This design was run with modified .lib files in place of the original ASAP7 PDK's. Gate delays, capacitances and power were changed (see the excerpt below), so these are not the results of the original ASAP7. The PDK's .lef, .gds and wire RC files are unchanged.

===== src/rtl/prog_logic_function_if.sv =====
// Bus bundle for prog_logic_function: evaluation and table-load ports.
// PLF_READBACK_EN adds the rd_* table readback signals.
interface prog_logic_function_if #(
  parameter int N_IN  = 4,
  parameter int N_OUT = 3
);
  logic [N_IN-1:0]  x;
  logic             x_valid;
  logic [N_OUT-1:0] y;
  logic [N_OUT-1:0] yinv;
  logic             y_valid;
  logic             cfg_start;
  logic [N_OUT-1:0] cfg_data;
  logic             cfg_valid;
  logic             cfg_ready;
  logic             cfg_done;
  logic             programmed;
`ifdef PLF_READBACK_EN
  logic             rd_en;
  logic [N_IN-1:0]  rd_addr;
  logic [N_OUT-1:0] rd_data;
  logic             rd_valid;
`endif

  modport master (
    output x, x_valid,
    output cfg_start, cfg_data, cfg_valid,
`ifdef PLF_READBACK_EN
    output rd_en, rd_addr,
    input  rd_data, rd_valid,
`endif
    input  y, yinv, y_valid,
    input  cfg_ready, cfg_done, programmed
  );

  modport slave (
    input  x, x_valid,
    input  cfg_start, cfg_data, cfg_valid,
`ifdef PLF_READBACK_EN
    input  rd_en, rd_addr,
    output rd_data, rd_valid,
`endif
    output y, yinv, y_valid,
    output cfg_ready, cfg_done, programmed
  );
endinterface


===== src/rtl/prog_logic_function.sv =====
// Registered programmable truth table, loaded row by row over cfg port.
// PLF_READBACK_EN adds a registered table readback port.
module prog_logic_function #(
  parameter int N_IN  = 4,
  parameter int N_OUT = 3
) (
  input logic                 clk,
  input logic                 rst_n,
  prog_logic_function_if.slave bus
);

  localparam int DEPTH = 1 << N_IN;
  localparam int CW    = N_IN + 1;

  typedef enum logic [1:0] {
    IDLE = 2'd0,
    LOAD = 2'd1,
    RUN  = 2'd2
  } state_t;

  state_t           state;
  state_t           state_nxt;
  logic [CW-1:0]    cnt;
  logic [CW-1:0]    cnt_nxt;
  logic             done_nxt;
  logic             cfg_done_q;
  logic [N_OUT-1:0] tbl [DEPTH];
  logic [N_OUT-1:0] y_q;
  logic             y_valid_q;
  logic             ready;
  logic             beat;
  logic             last;
  logic             eval;

  assign ready = (state == LOAD) & ~bus.cfg_start;
  assign beat  = ready & bus.cfg_valid;
  assign last  = cnt == CW'(DEPTH - 1);
  assign eval  = (state == RUN) & bus.x_valid;

  always_comb begin
    state_nxt = state;
    cnt_nxt   = cnt;
    done_nxt  = 1'b0;
    unique case (state)
      IDLE: begin
        if (bus.cfg_start) begin
          state_nxt = LOAD;
          cnt_nxt   = '0;
        end
      end
      LOAD: begin
        if (bus.cfg_start) begin
          cnt_nxt = '0;
        end else if (beat) begin
          cnt_nxt = cnt + 1'b1;
          if (last) begin
            state_nxt = RUN;
            done_nxt  = 1'b1;
          end
        end
      end
      RUN: begin
        if (bus.cfg_start) begin
          state_nxt = LOAD;
          cnt_nxt   = '0;
        end
      end
      default: begin
        state_nxt = IDLE;
        cnt_nxt   = '0;
      end
    endcase
  end

  always_ff @(posedge clk or negedge rst_n) begin
    if (!rst_n) begin
      state      <= IDLE;
      cnt        <= '0;
      cfg_done_q <= 1'b0;
    end else begin
      state      <= state_nxt;
      cnt        <= cnt_nxt;
      cfg_done_q <= done_nxt;
    end
  end

  always_ff @(posedge clk or negedge rst_n) begin
    if (!rst_n) begin
      for (int i = 0; i < DEPTH; i++) begin
        tbl[i] <= '0;
      end
    end else if (beat) begin
      tbl[cnt[N_IN-1:0]] <= bus.cfg_data;
    end
  end

  // Evaluation reads the table before any same-edge write lands.
  always_ff @(posedge clk or negedge rst_n) begin
    if (!rst_n) begin
      y_q       <= '0;
      y_valid_q <= 1'b0;
    end else begin
      y_valid_q <= eval;
      if (eval) begin
        y_q <= tbl[bus.x];
      end
    end
  end

  assign bus.y          = y_q;
  assign bus.yinv       = ~y_q;
  assign bus.y_valid    = y_valid_q;
  assign bus.cfg_ready  = ready;
  assign bus.cfg_done   = cfg_done_q;
  assign bus.programmed = state == RUN;

`ifdef PLF_READBACK_EN
  logic [N_OUT-1:0] rd_data_q;
  logic             rd_valid_q;

  always_ff @(posedge clk or negedge rst_n) begin
    if (!rst_n) begin
      rd_data_q  <= '0;
      rd_valid_q <= 1'b0;
    end else begin
      rd_valid_q <= bus.rd_en;
      if (bus.rd_en) begin
        rd_data_q <= tbl[bus.rd_addr];
      end
    end
  end

  assign bus.rd_data  = rd_data_q;
  assign bus.rd_valid = rd_valid_q;
`endif

endmodule


===== src/flat_wrapper.sv =====
// flat-port wrapper written by rule: the top's interface ports become plain ports
module prog_logic_function_flat 
#(
  parameter int N_IN  = 4,
  parameter int N_OUT = 3
)
  (clk, rst_n, bus_x, bus_x_valid, bus_cfg_start, bus_cfg_data, bus_cfg_valid, bus_y, bus_yinv, bus_y_valid, bus_cfg_ready, bus_cfg_done, bus_programmed);
  prog_logic_function_if #(.N_IN(N_IN), .N_OUT(N_OUT)) bus_i ();
  input logic clk;
  input logic rst_n;
  input wire logic [$bits(bus_i.x)-1:0] bus_x;
  input wire logic [$bits(bus_i.x_valid)-1:0] bus_x_valid;
  input wire logic [$bits(bus_i.cfg_start)-1:0] bus_cfg_start;
  input wire logic [$bits(bus_i.cfg_data)-1:0] bus_cfg_data;
  input wire logic [$bits(bus_i.cfg_valid)-1:0] bus_cfg_valid;
  output wire logic [$bits(bus_i.y)-1:0] bus_y;
  output wire logic [$bits(bus_i.yinv)-1:0] bus_yinv;
  output wire logic [$bits(bus_i.y_valid)-1:0] bus_y_valid;
  output wire logic [$bits(bus_i.cfg_ready)-1:0] bus_cfg_ready;
  output wire logic [$bits(bus_i.cfg_done)-1:0] bus_cfg_done;
  output wire logic [$bits(bus_i.programmed)-1:0] bus_programmed;
  assign bus_i.x = bus_x;
  assign bus_i.x_valid = bus_x_valid;
  assign bus_i.cfg_start = bus_cfg_start;
  assign bus_i.cfg_data = bus_cfg_data;
  assign bus_i.cfg_valid = bus_cfg_valid;
  assign bus_y = bus_i.y;
  assign bus_yinv = bus_i.yinv;
  assign bus_y_valid = bus_i.y_valid;
  assign bus_cfg_ready = bus_i.cfg_ready;
  assign bus_cfg_done = bus_i.cfg_done;
  assign bus_programmed = bus_i.programmed;
  prog_logic_function #(.N_IN(N_IN), .N_OUT(N_OUT)) u_core (.clk(clk), .rst_n(rst_n), .bus(bus_i));
endmodule

===== config.mk =====
export PLATFORM = asap7
export DESIGN_NAME = prog_logic_function_flat
export DESIGN_NICKNAME = d
export VERILOG_FILES = /design/src/rtl/prog_logic_function_if.sv /design/src/rtl/prog_logic_function.sv /design/src/flat_wrapper.sv
export SDC_FILE = /design/constraint.sdc
export NUM_CORES = 1
export LEC_CHECK = 0
export BUFFER_PORTS_ARGS = -buffer_cell BUFx2_ASAP7_75t_R
export CAP_MARGIN = 20
export CORE_ASPECT_RATIO = 0.5
export CORE_MARGIN = 0.5
export CORE_UTILIZATION = 45
export CORNER = TC
export DETAILED_ROUTE_END_ITERATION = 6
export PLACE_DENSITY_LB_ADDON = 0.05
export REMOVE_ABC_BUFFERS = 1
export SLEW_MARGIN = 20
export SYNTH_ARGS = -nofsm -noshare
export SYNTH_HDL_FRONTEND = slang
export SYNTH_SLANG_ARGS = --single-unit
export TC_NLDM_LIB_FILES = /design/modified/asap7sc7p5t_AO_RVT_TT_nldm_211120.lib /design/modified/asap7sc7p5t_INVBUF_RVT_TT_nldm_220122.lib /design/modified/asap7sc7p5t_OA_RVT_TT_nldm_211120.lib /design/modified/asap7sc7p5t_SIMPLE_RVT_TT_nldm_211120.lib /design/modified/asap7sc7p5t_SEQ_RVT_TT_nldm_220123.lib

===== constraint.sdc =====
# times in ps, capacitances in fF
create_clock -name clk -period 325 [get_ports clk]
set_input_delay 0 -clock clk [delete_from_list [all_inputs] [get_ports clk]]
set_output_delay 0 -clock clk [all_outputs]
set_load 1 [all_outputs]

===== asap7_excerpts/config.mk =====
# From asap7/config.mk (excerpt)
# The design's config.mk overrides what is set with ?=.
export DONT_USE_CELLS          = *x1p*_ASAP7* *xp*_ASAP7*
export DONT_USE_CELLS          += SDF* ICG*
export IO_PLACER_H             ?= M4
export IO_PLACER_V             ?= M5
export MIN_ROUTING_LAYER       ?= M2
export MIN_CLK_ROUTING_LAYER   ?= M4
export MAX_ROUTING_LAYER       ?= M7

===== asap7_excerpts/tech.lef =====
# From asap7/lef/asap7_tech_1x_201209.lef (excerpt)
LAYER M2
  TYPE ROUTING ;
  DIRECTION HORIZONTAL ;
  WIDTH 0.018 ;
  PITCH 0.045 0.036 ;
END M2
LAYER M3
  TYPE ROUTING ;
  DIRECTION VERTICAL ;
  PITCH 0.036 ;
  WIDTH 0.018 ;
END M3
LAYER M4
  TYPE ROUTING ;
  DIRECTION HORIZONTAL ;
  PITCH 0.048 ;
  WIDTH 0.024 ;
END M4
LAYER M5
  TYPE ROUTING ;
  DIRECTION VERTICAL ;
  PITCH 0.048 ;
  WIDTH 0.024 ;
END M5
LAYER M6
  TYPE ROUTING ;
  DIRECTION HORIZONTAL ;
  PITCH 0.064 ;
  WIDTH 0.032 ;
END M6
LAYER M7
  TYPE ROUTING ;
  DIRECTION VERTICAL ;
  PITCH 0.064 ;
  WIDTH 0.032 ;
  TYPE ROUTING ;
  DIRECTION VERTICAL ;
END M7
# From asap7/lef/asap7sc7p5t_28_R_1x_220121a.lef (excerpt)
SITE asap7sc7p5t
  CLASS CORE ;
  SIZE 0.054 BY 0.270 ;
END asap7sc7p5t

===== asap7_excerpts/setRC.tcl =====
# From asap7/setRC.tcl (excerpt)
# Resistance in kohm and capacitance in fF, per um of wire. Final timing uses extracted values instead.
set_layer_rc -layer M2 -resistance 4.62311E-02 -capacitance 1.84542E-01
set_layer_rc -layer M3 -resistance 3.63251E-02 -capacitance 1.53955E-01
set_layer_rc -layer M4 -resistance 2.03083E-02 -capacitance 1.89434E-01
set_layer_rc -layer M5 -resistance 1.93005E-02 -capacitance 1.71593E-01
set_layer_rc -layer M6 -resistance 1.18619E-02 -capacitance 1.76146E-01
set_layer_rc -layer M7 -resistance 1.25311E-02 -capacitance 1.47030E-01
set_wire_rc -signal -resistance 3.23151E-02 -capacitance 1.73323E-01
set_wire_rc -clock -resistance 5.13971E-02 -capacitance 1.44549E-01

===== asap7_excerpts/modified/cells.lib =====
/* modified .lib (not the original values) */
/* Excerpt of the modified library that the flow read. Cells: for some kinds of gate, the type with
   the most total area after synthesis of run 1. Some cells of the worst setup path after layout of
   run 1 are included. Some of that path's arcs have their delay table, with only the index points
   near the path's slews and loads. Where several tables fit an arc's edges, the slowest sets its
   delay; tables that set no delay on this path are left out. The other tables are samples, cut to
   their first index points. All files have the units and conditions of the first. Other cells,
   attributes and tables are omitted. */
/* /design/modified/asap7sc7p5t_AO_RVT_TT_nldm_211120.lib (modified) */
library (asap7sc7p5t_AO_RVT_TT_nldm_211120) {
  delay_model : table_lookup;
  capacitive_load_unit (1,ff);
  leakage_power_unit : "1pW";
  time_unit : "1ps";
  voltage_unit : "1V";
  nom_voltage : 0.7;
  lu_table_template (delay_template_7x7_x1) {
    variable_1 : input_net_transition;
    variable_2 : total_output_net_capacitance;
  }
  power_lut_template (power_template_7x7_x1) {
    variable_1 : input_transition_time;
    variable_2 : total_output_net_capacitance;
  }
  cell (AO21x1_ASAP7_75t_R) {
    area : 0.08748;
    leakage_power () {
      value : 137.106;
    }
    pin (Y) {
      direction : output;
      function : "(A1 * A2) + (B)";
      timing () {
        related_pin : "A1";
        timing_sense : positive_unate;
        timing_type : combinational;
        cell_rise (delay_template_7x7_x1) {
          index_1 ("5, 10");
          index_2 ("0.72, 1.44");
          values ( \
            "14.6408, 17.5144", \
            "15.6136, 18.4858" \
          );
        }
      }
      internal_power () {
        related_pin : "B";
        when : "(!A1 * !A2)";
        rise_power (power_template_7x7_x1) {
          index_1 ("5, 10");
          index_2 ("0.72, 1.44");
          values ( \
            "0.0727718, 0.0756907", \
            "0.0697766, 0.0725306" \
          );
        }
      }
    }
    pin (A1) {
      direction : input;
      capacitance : 0.589387;
      rise_capacitance : 0.589387;
      fall_capacitance : 0.580328;
    }
    pin (A2) {
      direction : input;
      capacitance : 0.604221;
      rise_capacitance : 0.604221;
      fall_capacitance : 0.603787;
    }
    pin (B) {
      direction : input;
      capacitance : 0.604981;
      rise_capacitance : 0.598381;
      fall_capacitance : 0.604981;
    }
  }
}
/* /design/modified/asap7sc7p5t_INVBUF_RVT_TT_nldm_220122.lib (modified) */
library (asap7sc7p5t_INVBUF_RVT_TT_nldm_211120) {
  lu_table_template (delay_template_7x7_x1) {
    variable_1 : input_net_transition;
    variable_2 : total_output_net_capacitance;
  }
  cell (BUFx12f_ASAP7_75t_R) {
    area : 0.26244;
    leakage_power () {
      value : 663.021;
    }
    pin (Y) {
      direction : output;
      function : "A";
      timing () {
        related_pin : "A";
        timing_sense : positive_unate;
        timing_type : combinational;
        cell_rise (delay_template_7x7_x1) {
          index_1 ("5, 10");
          index_2 ("5.76, 11.52, 23.04");
          values ( \
            "12.3008, 14.3979, 18.0402", \
            "13.7384, 15.8331, 19.4793" \
          );
        }
      }
    }
    pin (A) {
      direction : input;
      capacitance : 2.97546;
      rise_capacitance : 2.97546;
      fall_capacitance : 2.97359;
    }
  }
  cell (INVx1_ASAP7_75t_R) {
    area : 0.04374;
    leakage_power () {
      value : 37.3459;
    }
    pin (Y) {
      direction : output;
      function : "!A";
      timing () {
        related_pin : "A";
        timing_sense : negative_unate;
        timing_type : combinational;
        cell_rise (delay_template_7x7_x1) {
          index_1 ("5, 10, 20");
          index_2 ("0.72, 1.44");
          values ( \
            "5.94015, 8.46348", \
            "7.48145, 9.98967", \
            "9.97015, 13.131" \
          );
        }
      }
    }
    pin (A) {
      direction : input;
      capacitance : 0.68812;
      rise_capacitance : 0.68812;
      fall_capacitance : 0.687808;
    }
  }
}
/* /design/modified/asap7sc7p5t_OA_RVT_TT_nldm_211120.lib (modified) */
library (asap7sc7p5t_OA_RVT_TT_nldm_211120) {
  lu_table_template (delay_template_7x7_x1) {
    variable_1 : input_net_transition;
    variable_2 : total_output_net_capacitance;
  }
  cell (OA21x2_ASAP7_75t_R) {
    area : 0.10206;
    leakage_power () {
      value : 181.378;
    }
    pin (Y) {
      direction : output;
      function : "(A1 * B) + (A2 * B)";
      timing () {
        related_pin : "B";
        timing_sense : positive_unate;
        timing_type : combinational;
        when : "(A1 * !A2)";
        cell_rise (delay_template_7x7_x1) {
          index_1 ("10, 20");
          index_2 ("1.44, 2.88");
          values ( \
            "33.0388, 38.3322", \
            "36.3347, 41.6196" \
          );
        }
      }
    }
    pin (A1) {
      direction : input;
      capacitance : 0.576871;
      rise_capacitance : 0.569031;
      fall_capacitance : 0.576871;
    }
    pin (A2) {
      direction : input;
      capacitance : 0.608287;
      rise_capacitance : 0.607281;
      fall_capacitance : 0.608287;
    }
    pin (B) {
      direction : input;
      capacitance : 0.59556;
      rise_capacitance : 0.59556;
      fall_capacitance : 0.587715;
    }
  }
}
/* /design/modified/asap7sc7p5t_SIMPLE_RVT_TT_nldm_211120.lib (modified) */
library (asap7sc7p5t_SIMPLE_RVT_TT_nldm_211120) {
  lu_table_template (delay_template_7x7_x1) {
    variable_1 : input_net_transition;
    variable_2 : total_output_net_capacitance;
  }
  power_lut_template (power_template_7x7_x1) {
    variable_1 : input_transition_time;
    variable_2 : total_output_net_capacitance;
  }
  cell (AND2x2_ASAP7_75t_R) {
    area : 0.08748;
    leakage_power () {
      value : 127.318;
    }
    pin (Y) {
      direction : output;
      function : "(A * B)";
    }
    pin (A) {
      direction : input;
      capacitance : 0.575158;
      rise_capacitance : 0.575158;
      fall_capacitance : 0.559423;
    }
    pin (B) {
      direction : input;
      capacitance : 0.626323;
      rise_capacitance : 0.62597;
      fall_capacitance : 0.626323;
    }
  }
  cell (AND5x1_ASAP7_75t_R) {
    area : 0.11664;
    pin (Y) {
      direction : output;
      function : "(A * B * C * D * E)";
      timing () {
        related_pin : "E";
        timing_sense : positive_unate;
        timing_type : combinational;
        cell_rise (delay_template_7x7_x1) {
          index_1 ("10, 20");
          index_2 ("5.76, 11.52, 23.04");
          values ( \
            "62.8492, 86.8628, 133.449", \
            "64.4726, 88.4782, 135.055" \
          );
        }
      }
    }
    pin (A) {
      direction : input;
      capacitance : 0.61339;
      rise_capacitance : 0.611116;
      fall_capacitance : 0.61339;
    }
    pin (B) {
      direction : input;
      capacitance : 0.556518;
      rise_capacitance : 0.556518;
      fall_capacitance : 0.543806;
    }
    pin (C) {
      direction : input;
      capacitance : 0.555413;
      rise_capacitance : 0.555413;
      fall_capacitance : 0.541314;
    }
    pin (D) {
      direction : input;
      capacitance : 0.557126;
      rise_capacitance : 0.557126;
      fall_capacitance : 0.541768;
    }
    pin (E) {
      direction : input;
      capacitance : 0.600979;
      rise_capacitance : 0.600979;
      fall_capacitance : 0.584427;
    }
  }
  cell (NAND2x1_ASAP7_75t_R) {
    area : 0.08748;
    leakage_power () {
      value : 55.6537;
    }
    pin (Y) {
      direction : output;
      function : "(!A) + (!B)";
      timing () {
        related_pin : "B";
        timing_sense : negative_unate;
        timing_type : combinational;
        cell_rise (delay_template_7x7_x1) {
          index_1 ("10, 20, 40, 80");
          index_2 ("0.72, 1.44");
          values ( \
            "9.04418, 11.7201", \
            "11.8445, 14.9341", \
            "15.8206, 20.0359", \
            "21.4959, 27.3199" \
          );
        }
      }
      internal_power () {
        related_pin : "B";
        rise_power (power_template_7x7_x1) {
          index_1 ("5, 10, 20");
          index_2 ("0.72, 1.44");
          values ( \
            "0.190017, 0.197576", \
            "0.182542, 0.188464", \
            "0.175147, 0.179653" \
          );
        }
      }
    }
    pin (A) {
      direction : input;
      capacitance : 0.950576;
      rise_capacitance : 0.950576;
      fall_capacitance : 0.915812;
    }
    pin (B) {
      direction : input;
      capacitance : 0.950718;
      rise_capacitance : 0.949289;
      fall_capacitance : 0.950718;
    }
  }
  cell (NOR2x1_ASAP7_75t_R) {
    area : 0.08748;
    leakage_power () {
      value : 43.4933;
    }
    pin (Y) {
      direction : output;
      function : "(!A * !B)";
      timing () {
        related_pin : "A";
        timing_sense : negative_unate;
        timing_type : combinational;
        cell_rise (delay_template_7x7_x1) {
          index_1 ("5, 10, 20");
          index_2 ("0.72, 1.44, 2.88");
          values ( \
            "7.97669, 10.388, 15.1384", \
            "9.26898, 11.6994, 16.4744", \
            "11.3208, 14.0251, 18.8258" \
          );
        }
      }
    }
    pin (A) {
      direction : input;
      capacitance : 1.14155;
      rise_capacitance : 1.09867;
      fall_capacitance : 1.14155;
    }
    pin (B) {
      direction : input;
      capacitance : 1.15959;
      rise_capacitance : 1.15959;
      fall_capacitance : 1.15677;
    }
  }
  cell (OR5x1_ASAP7_75t_R) {
    area : 0.11664;
    leakage_power () {
      value : 49.1661;
    }
    pin (Y) {
      direction : output;
      function : "(A) + (B) + (C) + (D) + (E)";
      timing () {
        related_pin : "A";
        timing_sense : positive_unate;
        timing_type : combinational;
        cell_rise (delay_template_7x7_x1) {
          index_1 ("5, 10");
          index_2 ("0.72, 1.44");
          values ( \
            "13.233, 15.8224", \
            "14.6183, 17.1872" \
          );
        }
      }
    }
    pin (A) {
      direction : input;
      capacitance : 0.712992;
      rise_capacitance : 0.712992;
      fall_capacitance : 0.71111;
    }
    pin (B) {
      direction : input;
      capacitance : 0.64814;
      rise_capacitance : 0.632255;
      fall_capacitance : 0.64814;
    }
    pin (C) {
      direction : input;
      capacitance : 0.645848;
      rise_capacitance : 0.629508;
      fall_capacitance : 0.645848;
    }
    pin (D) {
      direction : input;
      capacitance : 0.646718;
      rise_capacitance : 0.630717;
      fall_capacitance : 0.646718;
    }
    pin (E) {
      direction : input;
      capacitance : 0.698203;
      rise_capacitance : 0.681042;
      fall_capacitance : 0.698203;
    }
  }
  cell (TIEHIx1_ASAP7_75t_R) {
    area : 0.04374;
    leakage_power () {
      value : 0.89437;
    }
    pin (H) {
      direction : output;
      function : "1";
    }
  }
}
/* /design/modified/asap7sc7p5t_SEQ_RVT_TT_nldm_220123.lib (modified) */
library (asap7sc7p5t_SEQ_RVT_TT_nldm_220123) {
  lu_table_template (delay_template_7x7) {
    variable_1 : input_net_transition;
    variable_2 : total_output_net_capacitance;
  }
  power_lut_template (passive_power_template_7x1) {
    variable_1 : input_transition_time;
  }
  cell (DFFASRHQNx1_ASAP7_75t_R) {
    area : 0.37908;
    leakage_power () {
      value : 210.645;
    }
    pin (QN) {
      direction : output;
      function : "IQN";
      timing () {
        related_pin : "CLK";
        timing_sense : non_unate;
        timing_type : rising_edge;
        cell_rise (delay_template_7x7) {
          index_1 ("5, 10, 20, 40");
          index_2 ("5.76, 11.52");
          values ( \
            "63.287, 82.7096", \
            "64.6707, 84.0936", \
            "67.3576, 86.7968", \
            "71.8201, 91.24" \
          );
        }
      }
    }
    pin (CLK) {
      direction : input;
      capacitance : 0.546221;
      rise_capacitance : 0.546221;
      fall_capacitance : 0.544093;
      internal_power () {
        when : "(!D * !RESETN * !SETN * !QN)";
        rise_power (passive_power_template_7x1) {
          index_1 ("5, 10");
          values ( \
            "0.269684, 0.266749" \
          );
        }
      }
    }
    pin (D) {
      direction : input;
      capacitance : 0.662781;
      rise_capacitance : 0.662781;
      fall_capacitance : 0.659331;
    }
    pin (RESETN) {
      direction : input;
      capacitance : 0.872952;
      rise_capacitance : 0.872952;
      fall_capacitance : 0.870042;
    }
    pin (SETN) {
      direction : input;
      capacitance : 1.27375;
      rise_capacitance : 1.27114;
      fall_capacitance : 1.27375;
    }
    ff (IQN,IQNN) {
      clear : "!SETN";
      clocked_on : "CLK";
      next_state : "!D";
      preset : "!RESETN";
    }
  }
}

The following results are with the modified .lib, not the original.
# --- Use of the excerpt's cells after synthesis of run 1 ---
synth_cells_by_type:
  columns: ["lib_cell", "n", "area_um2"]
  rows:
  - ["DFFASRHQNx1", 60, 22.745]
  - ["AO21x1", 46, 4.024]
  - ["NAND2x1", 43, 3.762]
  - ["NOR2x1", 34, 2.974]
  - ["OA21x2", 25, 2.552]
  - ["INVx1", 43, 1.881]
  - ["OR5x1", 8, 0.933]
  - ["AND2x2", 10, 0.875]
  - ["BUFx12f", 2, 0.525]
  - ["AND5x1", 2, 0.233]
  - ["TIEHIx1", 1, 0.044]
  - ["types not in the excerpt (16)", 53, 6.182]
  - ["total", 327, 46.729]

# --- Slew, load and delay along the final worst setup path of run 1 ---
# With extracted wires. A load is pins plus wire; the timer also models wire resistance, so a delay can differ from the table's value at that load.
layout_launch:
  path_kind: "flip-flop to flip-flop"
  launch_clk_at_ps: 51.3
layout_arcs:
  columns: ["lib_cell", "arc", "edges", "input_wire_delay_ps", "in_slew_ps", "output_load_fF", "cell_delay_ps", "t_out_ps"]
  rows:
  - ["DFFASRHQNx1", "CLK to QN", "rise to rise", 0.0, 18.0, 6.57, 69.3, 120.6]
  - ["AND2x2", "B to Y", "rise to rise", 0.4, 57.7, 1.36, 32.6, 153.5]
  - ["AND5x1", "E to Y", "rise to rise", 0.1, 12.9, 6.67, 66.4, 220.0]
  - ["NAND2x1", "B to Y", "rise to fall", 1.1, 71.0, 3.99, 29.5, 250.6]
  - ["NAND2x1", "B to Y", "fall to rise", 0.2, 37.8, 0.67, 15.1, 265.8]
  - ["OA21x2", "B to Y", "rise to rise", 0.1, 15.6, 0.79, 32.5, 298.3]
layout_capture:
  arrival_ps: 298.4
  t_required_ps: 360.8
  slack_ps: 62.4

The following results are with the modified .lib, not the original.
==> results of run 1 <==
[logic make-up (layout without fill, tap and decap cells)]
group	Yosys count	after routing	share of synthesized area (%)
buffers and inverters	54	98	7.11
AND/OR/NAND/NOR	119	119	24.1
AO/OA/AOI/OAI	93	93	20.0
flip-flops	60	60	48.7
other	1	60	0.0936
[sequential cells by signal, summed over array words and instances (netlist names)]
register,flops
u_core.bus.cfg_done,1
u_core.state,2
u_core.tbl,48
u_core.bus.y,3
u_core.bus.y_valid,1
u_core.cnt,5
[power breakdown]
part	leakage, nW	switching (mW)	internal [mW]
logic	22.7	0.0461	0.0305
clock network	2.31	0.0916	0.104
registers	8.13	0.0167	0.201
[worst max path at each step]
stage | start | to | slack, ps | depth (start not counted)
after CTS | u_core.cnt[2]$_DFFE_PN0P_ | u_core.tbl[12]$_DFFE_PN0P_ | 63 | 5
final | u_core.cnt[2]$_DFFE_PN0P_ | u_core.tbl[12]$_DFFE_PN0P_ | 62 | 5
after detailed placement | u_core.cnt[2]$_DFFE_PN0P_ | u_core.tbl[12]$_DFFE_PN0P_ | 64 | 5
after global placement | u_core.cnt[2]$_DFFE_PN0P_ | u_core.tbl[14]$_DFFE_PN0P_ | 69 | 5
after floorplan | u_core.cnt[3]$_DFFE_PN0P_ | u_core.tbl[12]$_DFFE_PN0P_ | 74 | 5
after global routing | u_core.cnt[2]$_DFFE_PN0P_ | u_core.tbl[12]$_DFFE_PN0P_ | 55 | 5
[per-layer routing]
layer,GRT usage [%],part of all wire [%],vias up,routed length [microns]
M7,0,0,-,0
M6,0,0,0,0
M5,2.13,1.7,0,16
M4,3.18,8.6,24,82
M3,17.3,44,191,421
M2,25.0,45,1901,431
M1,-,-,1245,-
[timing repair]
| item | CTS | global route |
|---|---|---|
| hold endpoints to repair | 25 | 22 |
| hold buffers | 9 | 5 |
| setup buffers | 0 | 0 |
[worst max-delay path: cells and delay by family (launching register included)]
family	cells	cell delay, ps
AOI/OAI and AO/OA	1	32
and+or+nand+nor	4	144
DFF	1	69
[stage by stage]
stage | hold WS, ps | worst slack [ps] | power (mW) | area, sq um | instances
after floorplan | -16.9 | 74.4 | 0.272 | 47.9 | 375
after global placement | 40.9 | 68.9 | 0.293 | 51.1 | 450
after detailed placement | 40.1 | 64.0 | 0.294 | 51.1 | 450
after CTS | 1.46 | 62.8 | 0.490 | 54.0 | 475
after global routing | 1.36 | 55.2 | 0.504 | 54.8 | 482
final | 2.52 | 62.4 | 0.490 | 54.8 | 482
[layout make-up]
cell class | instances | area [sq um] | area share (%)
tie | 60 | 2.62 | 4.79
timing repair buffer | 39 | 3.22 | 5.88
sequential | 60 | 22.7 | 41.5
tap | 52 | 1.52 | 2.77
inverter | 43 | 1.88 | 3.43
clock buffer | 15 | 2.08 | 3.81
multi-input combinational | 212 | 20.6 | 37.6
clock inverter | 1 | 0.0729 | 0.133
[layout by cell type (no fill, tap or decap)]
master and count:
AND2x4 1, BUFx4 9, AO222x2 3, OR5x1 8, BUFx2 35, AND3x1 7
OR3x1 2, INVx3 1, DFFASRHQNx1 60, BUFx6f 1, BUFx3 1, NAND2x1 43
AND4x1 3, OA211x2 18, OA21x2 25, BUFx8 3, OR2x2 1, AO21x1 46
BUFx10 4, AND2x2 10, AND2x6 1, INVx1 43, AND5x2 1, TIEHIx1 60
BUFx12f 1, AND5x1 2, OR4x1 5, NOR2x1 34, AND3x4 1, AO22x1 1
==> results.json, run 1 <==
{
  "outcome": "completed",
  "critical_path_required_ps": 361,
  "rsz0062_at_grt": "false",
  "critPathKind": "flop to flop",
  "synth_area_leader_cell": "DFFASRHQNx1",
  "place_hpwl_microns": 660,
  "first_global_vias": 2948,
  "die-height_microns": 8.21,
  "r2r-end": "u_core.tbl[12]$_DFFE_PN0P_",
  "clkSlewWorstSetupHoldPaths_ps": 19,
  "dr.pass1.iters": 4,
  "yosysUniqueCellTypes": 27,
  "min_to": "u_core.tbl[41]$_DFFE_PN0P_",
  "area_delta_synth_final_pct": 17.2,
  "yosysWarnings": 1,
  "grt_pass1_wl_microns": 1510,
  "crit_fanout": 9,
  "drc": 0,
  "async_reset_ff_share_pct": 100,
  "finalCritPeriodShare_pct": 80.8,
  "post-synth-top-area-fraction_pct": 48.7,
  "arrival_ps": 298,
  "critical_path.most_common_cell": "NAND2x1",
  "setup_viol": 0,
  "num_vias": 3361,
  "vias_per_cell": 6.97,
  "synth_seq_area_share_pct": 48.7,
  "startpoint_type": "flop",
  "die-area_sq_um": 126,
  "cts_tree": "done",
  "synth.most_common_cell": "DFFASRHQNx1",
  "syn_area_sq_um": 46.7,
  "cts_max_level": 3,
  "hold-path-cell-count": 3,
  "io_pins": 22,
  "leakagePower_nw": 33.1,
  "ir_worst_vdd_v": 0.00246,
  "ant_nets": 0,
  "reg2reg_slack_ps": 62,
  "fin_tns_setup_ps": 0,
  "drv_slew": 0,
  "slowest_delay_ps": 69,
  "hold_class": "input pin to flop",
  "postSynthCellCount": 327,
  "dr.first_iter.drc_count": 91,
  "start_util_pct": 46.3,
  "n_fill_cell": 542,
  "post_drt_wl_per_cell_microns": 1.97,
  "worstHoldStart": "bus_cfg_data[2]",
  "r2r_start": "u_core.cnt[2]$_DFFE_PN0P_",
  "antenna-diode-count": 0,
  "end_kind": "flop",
  "post_cts_resized": 0,
  "hold_viol_final": 0,
  "p_per_area_mw_per_mm2": 8950,
  "syn_avg_cell_area_sq_um": 0.143,
  "port_buffers": 21,
  "core_region_area_sq_um": 101,
  "worst_slew_pin_slew_ps": 92.0,
  "maxCapViolCount": 0,
  "grtUsageTotal_pct": 9.69,
  "rows": 26,
  "finClkSkew_ps": 3.30,
  "ys_top_cells_by_count": "60 x DFFASRHQNx1, 46 x AO21x1, 43 x INVx1, 43 x NAND2x1, 34 x NOR2x1",
  "cp_cell_sequence": "AND2x2 -> AND5x1 -> NAND2x1 -> NAND2x1 -> OA21x2",
  "overflow": 0,
  "root_buffer": "BUFx4",
  "synth-seq-cells": 60,
  "cts_made_buffers": 9,
  "synthTopCellsByArea": "DFFASRHQNx1 49%, AO21x1 8.6%, NAND2x1 8.0%",
  "relSlewSlack_pct": 71.3,
  "gp_congestion": 0.576,
  "rr_worst_depth": 5,
  "fmax_mhz": 3810,
  "slowest_stage": "DFFASRHQNx1",
  "synth-main-ff-cell": "DFFASRHQNx1",
  "clock_tree.buffer_depth": 2,
  "grt_max_degree": 61,
  "die_x_microns": 15.4,
  "wirelength_microns": 951,
  "finalCriticalPeriod_ps": 263,
  "finish.utilization_pct": 54.3,
  "cts.sinks": 60,
  "drive_gt1_share_pct": 27.0,
  "clk_latency_ps": 51,
  "fin_nets": 437
}
Note: power is estimated with default switching activity, not from simulation.
==> run 2: changes to the inputs <==
clock period = 237 ps   (was 325 ps; I/O delays follow)
The following results are with the modified .lib, not the original.
==> results.json, run 2 (synthesis gave the netlist of run 1 again) <==
{
  "largest_reg_flops": 48,
  "finalCritPeriodShare_pct": 97.8,
  "grt_pass1_wl_microns": 1580,
  "cp_cell_sequence": "INVx1 -> OR4x2 -> OR5x2 -> NAND2x1 -> OA21x2",
  "cts_made_buffers": 9,
  "seqPwrFrac_pct": 47.0,
  "num_vias": 3411,
  "finalCriticalPeriod_ps": 232,
  "outcome": "completed",
  "rows": 26,
  "place_hpwl_microns": 695,
  "cts.sinks": 60,
  "critical_path_required_ps": 273,
  "clkSlewWorstSetupHoldPaths_ps": 20,
  "area_delta_synth_final_pct": 18.3,
  "slowest_stage": "OR5x2",
  "gp_congestion": 0.573,
  "cp_top_family": "simple AND/OR/NAND/NOR gates",
  "drc": 0,
  "overflow": 0,
  "fin_tns_setup_ps": 0,
  "vias_per_cell": 6.93,
  "critPathKind": "flop to flop",
  "slowest_delay_ps": 57,
  "end_kind": "flop",
  "clock_tree.buffer_depth": 2,
  "grtUsageTotal_pct": 10.2,
  "wirelength_microns": 986,
  "dr_wl_m3_microns": 424,
  "m4_wirelength_microns": 88,
  "regMostFlops": "u_core.tbl",
  "antenna-diode-count": 0,
  "dr.pass1.iters": 2,
  "startpoint_type": "flop",
  "die-area_sq_um": 126,
  "holdWs_ps": 2.66,
  "core_region_area_sq_um": 101,
  "p_int_mw": 0.411,
  "cts_max_level": 3,
  "post_drt_wl_per_cell_microns": 2.00,
  "placed_cells": 460,
  "drive_gt1_share_pct": 30.2,
  "fmax_mhz": 4310,
  "io_pins": 22,
  "place_area_sq_um": 52.1,
  "finClkSkew_ps": 3.81,
  "root_buffer": "BUFx4",
  "ir_worst_vdd_v": 0.00284,
  "fin_nets": 447,
  "clockPowerShare_pct": 35.9,
  "p_per_area_mw_per_mm2": 11400,
  "drv_slew": 0,
  "cts_tree": "done",
  "finalNonFillerCells": 492,
  "setup_viol": 0,
  "start_util_pct": 46.3,
  "port_buffers": 21,
  "wl_m2_microns": 455,
  "path_buf_inv": 1,
  "arrival_ps": 268,
  "maxCapViolCount": 0,
  "dr.first_iter.drc_count": 63,
  "crit_fanout": 6,
  "ant_nets": 0,
  "die_x_microns": 15.4,
  "final_area_sq_um": 55.3,
  "p_sw_mw": 0.220,
  "first_global_vias": 3023,
  "rsz0062_at_grt": "false",
  "hold_viol_final": 0,
  "final_cell_mix": "60 x DFFASRHQNx1, 60 x TIEHIx1, 46 x AO21x1, 43 x INVx1, 43 x NAND2x1",
  "hold_class": "input pin to flop",
  "combPwrFrac_pct": 17.1,
  "leakagePower_nw": 33.9,
  "relSlewSlack_pct": 65.4,
  "worst_slew_pin_slew_ps": 111,
  "clk_latency_ps": 52,
  "die-height_microns": 8.21,
  "switching_share_pct": 34.9,
  "grt_max_degree": 44
}
## run 2: cell types whose count changed in the layout (fill, tap and decap cells not counted), moves of 2 or more
cell    delta
BUFx8      -2
OR5x2      +3
BUFx10     -2
OR5x1      -3
BUFx3     +11
INVx4      +3
## run 2: final timing paths
path	from	endpoint	slack, ps	cells after the start
worst max-delay path	u_core.state[1]$_DFFE_PN0P_	u_core.tbl[29]$_DFFE_PN0P_	5	5
worst min-delay path	bus_cfg_data[2]	u_core.tbl[41]$_DFFE_PN0P_	3	3
worst max register to register	u_core.state[1]$_DFFE_PN0P_	u_core.tbl[29]$_DFFE_PN0P_	5	5
worst min register to register	u_core.tbl[21]$_DFFE_PN0P_	u_core.tbl[21]$_DFFE_PN0P_	58	2
max in group asynchronous	rst_n	u_core.tbl[31]$_DFFE_PN0P_	182	6
min in group asynchronous	rst_n	u_core.tbl[2]$_DFFE_PN0P_	10	6
## run 2: power by group through the flow
stage	combinational (mW)	sequential, mW	clock [mW]
6_report	0.108	0.297	0.227
5_1_grt	0.115	0.298	0.240
4_1_cts	0.106	0.297	0.230
3_5_place_dp	0.102	0.304	0
3_3_place_gp	0.102	0.304	0
2_1_floorplan	0.0714	0.302	0
## run 2: timing repair
action                     in CTS  in global routing
setup buffers                   0                  2
resized for setup               2                  5
hold buffers                   13                  1
hold endpoints to repair       42                  6
pin swaps                       0                  1
setup endpoints to repair       5                 19
## run 2: routing by layer
metal / global-route usage (%) / share of wire, % / vias to the layer above
M7: 0 / 0 / -
M6: 0 / 0 / 0
M5: 2.34 / 1.7 / 0
M4: 3.21 / 8.9 / 26
M3: 17.4 / 43 / 189
M2: 27.2 / 46 / 1931
M1: - / - / 1265
## run 2: worst min-delay path, stage by stage
cell and delay [ps]:
BUFx2 12, BUFx2 28, AO21x1 25
## run 2: metrics by stage
stage                     utilization (%)  setup WS, ps  power [mW]
after CTS                            54.5          2.82       0.633
after floorplan                         -         -13.6       0.373
after detailed placement             51.7        -0.835       0.406
after global routing                 54.8         0.245       0.653
after global placement               51.7          1.58       0.405
final                                54.8          5.10       0.632
## run 2: area by class of cell
cell class	instances	area (sq um)
Tie cell	60	2.62
Clock inverter	5	0.408
Sequential cell	60	22.7
Clock buffer	11	1.30
Inverter	43	1.88
Fill cell	548	45.5
Tap cell	52	1.52
Multi-Input combinational cell	212	20.9
Timing Repair Buffer	49	3.95
